===== config.mk =====
export PLATFORM = ihp-sg13g2
export DESIGN_NAME = input_debouncer
export DESIGN_NICKNAME = d
export VERILOG_FILES = /design/src/rtl/input_debouncer_pkg.sv /design/src/rtl/debounce_bit.sv /design/src/rtl/input_debouncer.sv
export SDC_FILE = /design/constraint.sdc
export NUM_CORES = 1
export LEC_CHECK = 0
export ABC_AREA = 1
export BUFFER_PORTS_ARGS = -buffer_cell sg13g2_buf_4
export CAP_MARGIN = 40
export CORE_MARGIN = 22
export CORE_UTILIZATION = 30
export DETAILED_ROUTE_END_ITERATION = 6
export PLACE_DENSITY_LB_ADDON = 0.2
export SETUP_SLACK_MARGIN = 0.02
export SYNTH_ARGS = -nofsm -noshare
export SYNTH_HDL_FRONTEND = slang
export SYNTH_SLANG_ARGS = --single-unit

===== constraint.sdc =====
create_clock -name clk -period 1.3 [get_ports clk]
set_input_delay 0.195 -clock clk [delete_from_list [all_inputs] [get_ports clk]]
set_output_delay 0.195 -clock clk [all_outputs]
set_load 0.02 [all_outputs]

===== src/rtl/input_debouncer_pkg.sv =====
// Shared definitions for the input debouncer.
//   dbnc_state_e : per-bit FSM state encoding (StStable, StSettling)
//   cnt_width()  : width of the per-bit stability counter for a given cycle count
package input_debouncer_pkg;

  typedef enum logic {
    StStable   = 1'b0,
    StSettling = 1'b1
  } dbnc_state_e;

  // Counter only has to reach cycles-1; illegal counts (<2) still get a
  // 1-bit counter so elaboration reaches the explicit parameter error.
  function automatic int unsigned cnt_width(int unsigned cycles);
    return (cycles < 2) ? 1 : $clog2(cycles);
  endfunction

endpackage


===== src/rtl/debounce_bit.sv =====
// Single-bit debouncer: 2-FF synchroniser, stability FSM/counter and
// registered rise/fall pulse generation.
// Ports:
//   clk   : system clock, rising edge
//   rst_n : asynchronous active-low reset
//   din   : raw asynchronous input bit
//   dout  : debounced level
//   rise  : one-cycle pulse coincident with dout going 0->1
//   fall  : one-cycle pulse coincident with dout going 1->0
module debounce_bit
  import input_debouncer_pkg::*;
#(
  parameter int unsigned STABLE_CYCLES = 16
) (
  input  logic clk,
  input  logic rst_n,
  input  logic din,
  output logic dout,
  output logic rise,
  output logic fall
);

  localparam int unsigned CntW = cnt_width(STABLE_CYCLES);
  localparam logic [CntW-1:0] CntMax = CntW'(STABLE_CYCLES - 1);

  dbnc_state_e     state_q, state_d;
  logic [CntW-1:0] cnt_q, cnt_d;
  logic            s1_q, s2_q;
  logic            out_q, out_d;
  logic            rise_q, rise_d;
  logic            fall_q, fall_d;

  always_ff @(posedge clk or negedge rst_n) begin
    if (!rst_n) begin
      s1_q    <= 1'b0;
      s2_q    <= 1'b0;
      state_q <= StStable;
      cnt_q   <= '0;
      out_q   <= 1'b0;
      rise_q  <= 1'b0;
      fall_q  <= 1'b0;
    end else begin
      s1_q    <= din;
      s2_q    <= s1_q;
      state_q <= state_d;
      cnt_q   <= cnt_d;
      out_q   <= out_d;
      rise_q  <= rise_d;
      fall_q  <= fall_d;
    end
  end

  always_comb begin
    state_d = state_q;
    cnt_d   = '0;
    out_d   = out_q;
    rise_d  = 1'b0;
    fall_d  = 1'b0;
    unique case (state_q)
      StStable: begin
        if (s2_q != out_q) begin
          state_d = StSettling;
          cnt_d   = CntW'(1);
        end
      end
      StSettling: begin
        if (s2_q == out_q) begin
          // Input bounced back before it was stable long enough.
          state_d = StStable;
        end else if (cnt_q == CntMax) begin
          state_d = StStable;
          out_d   = s2_q;
          rise_d  = s2_q;
          fall_d  = ~s2_q;
        end else begin
          cnt_d = cnt_q + 1'b1;
        end
      end
    endcase
  end

  assign dout = out_q;
  assign rise = rise_q;
  assign fall = fall_q;

endmodule


===== src/rtl/input_debouncer.sv =====
// Multi-bit input debouncer for raw board inputs (buttons, switches, GPIO).
// Each bit is synchronised and debounced independently by debounce_bit.
// Optional sticky event latch enabled by defining DEBOUNCE_EVENT_LATCH_EN;
// without it evt/irq are tied low and evt_clr is ignored.
// Ports:
//   clk     : system clock, rising edge
//   rst_n   : asynchronous active-low reset
//   in      : raw asynchronous inputs
//   out     : debounced levels
//   rise    : one-cycle pulse per bit on 0->1
//   fall    : one-cycle pulse per bit on 1->0
//   evt_clr : write-1-to-clear for sticky event flags
//   evt     : sticky event flags (set on any rise/fall)
//   irq     : OR of evt
module input_debouncer
  import input_debouncer_pkg::*;
#(
  parameter int unsigned WIDTH         = 4,
  parameter int unsigned STABLE_CYCLES = 16
) (
  input  logic             clk,
  input  logic             rst_n,
  input  logic [WIDTH-1:0] in,
  output logic [WIDTH-1:0] out,
  output logic [WIDTH-1:0] rise,
  output logic [WIDTH-1:0] fall,
  input  logic [WIDTH-1:0] evt_clr,
  output logic [WIDTH-1:0] evt,
  output logic             irq
);

  if (STABLE_CYCLES < 2) begin : gen_param_check
    $error("input_debouncer: STABLE_CYCLES must be >= 2");
  end

  for (genvar i = 0; i < WIDTH; i++) begin : gen_bit
    debounce_bit #(
      .STABLE_CYCLES(STABLE_CYCLES)
    ) u_bit (
      .clk  (clk),
      .rst_n(rst_n),
      .din  (in[i]),
      .dout (out[i]),
      .rise (rise[i]),
      .fall (fall[i])
    );
  end

`ifdef DEBOUNCE_EVENT_LATCH_EN
  logic [WIDTH-1:0] evt_q, evt_d;

  // Set has priority over a same-cycle clear.
  always_comb begin
    evt_d = (evt_q & ~evt_clr) | rise | fall;
  end

  always_ff @(posedge clk or negedge rst_n) begin
    if (!rst_n) begin
      evt_q <= '0;
    end else begin
      evt_q <= evt_d;
    end
  end

  assign evt = evt_q;
  assign irq = |evt_q;
`else
  logic unused_evt_clr;
  assign unused_evt_clr = ^evt_clr;
  assign evt = '0;
  assign irq = 1'b0;
`endif

endmodule


==> metrics.txt <==
Mapped Cells=about 160; Worst Max-Slew Pin Slew=0.2340 ns; dominant combinational cell family by area after synthesis=simple AND/OR/NAND/NOR gates; number of max-cap violations=0; Critical Path Source Type=register; antenna cells=0; remaining number of nets flagged by the antenna check after routing=0; Initial DRC Count=67; worst skew pair latency=between 0.2 and 0.25 ns; cell row count=25; number of warnings issued by yosys=1; power per cell area=703.7 nW/µm²; biggest cell delay along the critical path=roughly 0.24 ns; outcome=finished, final reports clean; basic-gate share of the synthesized area counting and, or, nand and nor cells=19.00%; FMAX=1254 MHz; core outline area=around 9000 µm²; most frequent cells in the layout=40 x sg13g2_dfrbpq_1, 26 x sg13g2_buf_4, 24 x sg13g2_inv_1, 24 x sg13g2_nor3_1; layout filler cell count=roughly 580; post-route clock period utilization=between 60% and 70%; Fin Clk Skew=0.004355 ns; post-layout minimum cycle time=0.7973 ns; total number of nets in the final design=189; Slew Limit Fails=0; area of the mapped netlist=2903 µm²; crit-path cells=buf_4; weighted congestion at the end of routability-driven global placement=0.5101; hold buffer count at CTS=0; first drt pass iteration count=4; Reg2Reg Launch Point=gen_bit[0].u_bit.cnt_q[0]; antenna violations before repair=0; WP data required=approximately 1.1 ns; effective utilization at floorplan=between 30% and 40%; Metal4 Wirelength=roughly 26 µm; worst voltage drop across the vdd grid=5.549 mV; crit path capture type=output port; maximum clock path buffer count=2; number of global-route vias before repair=1,075; # Post-CTS Setup Buffers=0; final hold viol count=0; CTS buffer count=9; total routed wirelength=4.003 mm; uppermost layer routed=Metal5; worst-case headroom to the max-slew limit=between 90% and 100%; wire length of the first global-routing pass=~6.4 mm; Num Clock Sinks=40; data arrival time at the worst-slack endpoint=0.60 ns; overall track demand over capacity in global routing=3.084%; number of buffer and inverter instances along the worst setup path=1; Worst Setup Slack post-DPL=between 0.5 and 0.6 ns; Hold/Removal Path Class=in -> reg; TAP cells=0; slowest stage cell, crit path=sg13g2_dfrbpq_1; area of the multi-input gates=slightly below 700 µm²; fraction of final layout cells with drive strength greater than 1=a little under 20%; Final setup viols=0; Final WS setup=0.5027 ns; Die Span Y=between 100 and 150 µm; Pleak=about 390 nW; buffer type at the clock tree root=sg13g2_buf_4; grt total ovfl=0; fraction of the yosys area taken by sequential cells=67.50%; CTS tree=built; Hold Crit Start=in[0]; mean number of vias per cell=roughly 5.7; horizontal die dimension=142.4 µm; count of cells resized by post-cts repair=0; routed length on Metal3=between 1.5 and 2 mm; highest net fanout along the worst path=5; multiplexer fraction of the synthesized cell area=0%; number of H-tree branching levels=3; compound-cell area share of the yosys netlist=under 10%; TNS Setup=0 ns; via count of the routed design=approximately 1,000; area of the die=about 20,000 µm²; sequential cell area=roughly 2000 µm²; pin count of the biggest net entering global routing=9; classification of the worst setup path=reg -> out; top cell family by delay on the critical path=flip-flops; number of flip-flops and latches in the synthesized netlist=40; total DRC errors in the routed layout=0; placed wire-length estimate after detailed placement=2.955 mm; area added between synthesis and finish=11.25%; max-fanout violation count=0; syn_area_per_cell=between 15 and 20 µm²; number of port buffers=17; sum of routed wire segments on Metal2=between 2 and 2.5 mm; average wire per standard cell=roughly 23 µm; startpoint of the most critical setup path=gen_bit[2].u_bit.dout; fraction of synthesized cell area in xor and xnor cells=under 10%; library cells used by synthesis=12; setup repair after global routing missed its margin=no; clock slew at the register clock pins of the worst setup and hold paths=~0.040 ns; IO Count=27; commonest non-fill, non-tap cell in the layout=sg13g2_dfrbpq_1
-- power by group --
part	switching, mW	internal (mW)
sequential	0.0167	1.68
combinational	0.0377	0.0193
clock	0.264	0.253
-- synthesized netlist by cell type --
cell              n  area share, %
sg13g2_nor2_2     4            1.5
sg13g2_a21oi_1    8            2.5
sg13g2_nor3_1    24            7.5
sg13g2_inv_1     24            4.5
sg13g2_dfrbpq_1  40             68
sg13g2_nand3_1    8            2.5
sg13g2_tielo      1           0.25
sg13g2_xor2_1     4            2.0
sg13g2_nand2_1   12            3.0
sg13g2_nor2_1    12            3.0
sg13g2_nand2_2    4            1.5
sg13g2_buf_1     17            4.3
-- final cells by class --
class                           count  share of cell area, %
Sequential cell                    40                  60.67
Multi-Input combinational cell     76                  21.12
Timing Repair Buffer               23                  8.989
Clock buffer                        9                  4.045
Inverter                           24                  4.045
Tie cell                            5                  1.124
-- per-stage QoR --
step           hold slack, ns  total power [mW]  instances  util, %  area (µm²)
6_report              0.05525             2.273        177    34.90        3230
2_1_floorplan          0.1836             1.742        162        -        2932
3_3_place_gp           0.1848             1.771        168    33.49        3099
3_5_place_dp           0.1842             1.774        168    33.49        3099
5_1_grt               0.02594             2.351        177    34.90        3230
4_1_cts               0.04434             2.298        177    34.90        3230
-- worst paths after layout --
kind                                        endpoint  slack (ns)  cells past startpoint
setup reg to reg               gen_bit[0].u_bit.dout        0.52                      4
hold / removal                 gen_bit[0].u_bit.s1_q        0.06                      1
max in group asynchronous  gen_bit[2].u_bit.cnt_q[2]        0.77                      3
min in group asynchronous      gen_bit[0].u_bit.s1_q        0.18                      1
hold reg to reg                gen_bit[3].u_bit.s2_q        0.20                      0
setup / recovery                              out[2]        0.50                      1
-- flip-flops by register name, summed over array words and instances, names as in the netlist --
register               cells
gen_bit.u_bit.cnt_q       16
gen_bit.u_bit.s2_q         4
gen_bit.u_bit.state_q      4
gen_bit.u_bit.s1_q         4
gen_bit.u_bit.dout         4
gen_bit.u_bit.rise         4
gen_bit.u_bit.fall         4
-- layer usage --
metal | GRT usage (%) | vias up
Metal5 | 0 | -
Metal4 | 0 | 2
Metal3 | 5.331 | 10
Metal2 | 7.220 | 441
Metal1 | - | 551
-- cells by family (layout without fill, tap and decap cells) --
family | count (synthesis) | after routing
other | 1 | 5
XOR/XNOR | 4 | 4
AND/OR/NAND/NOR | 64 | 64
AO/OA/AOI/OAI | 8 | 8
flip-flops | 40 | 40
buffers and inverters | 41 | 56
No activity file was read; power rests on OpenSTA's default activity.
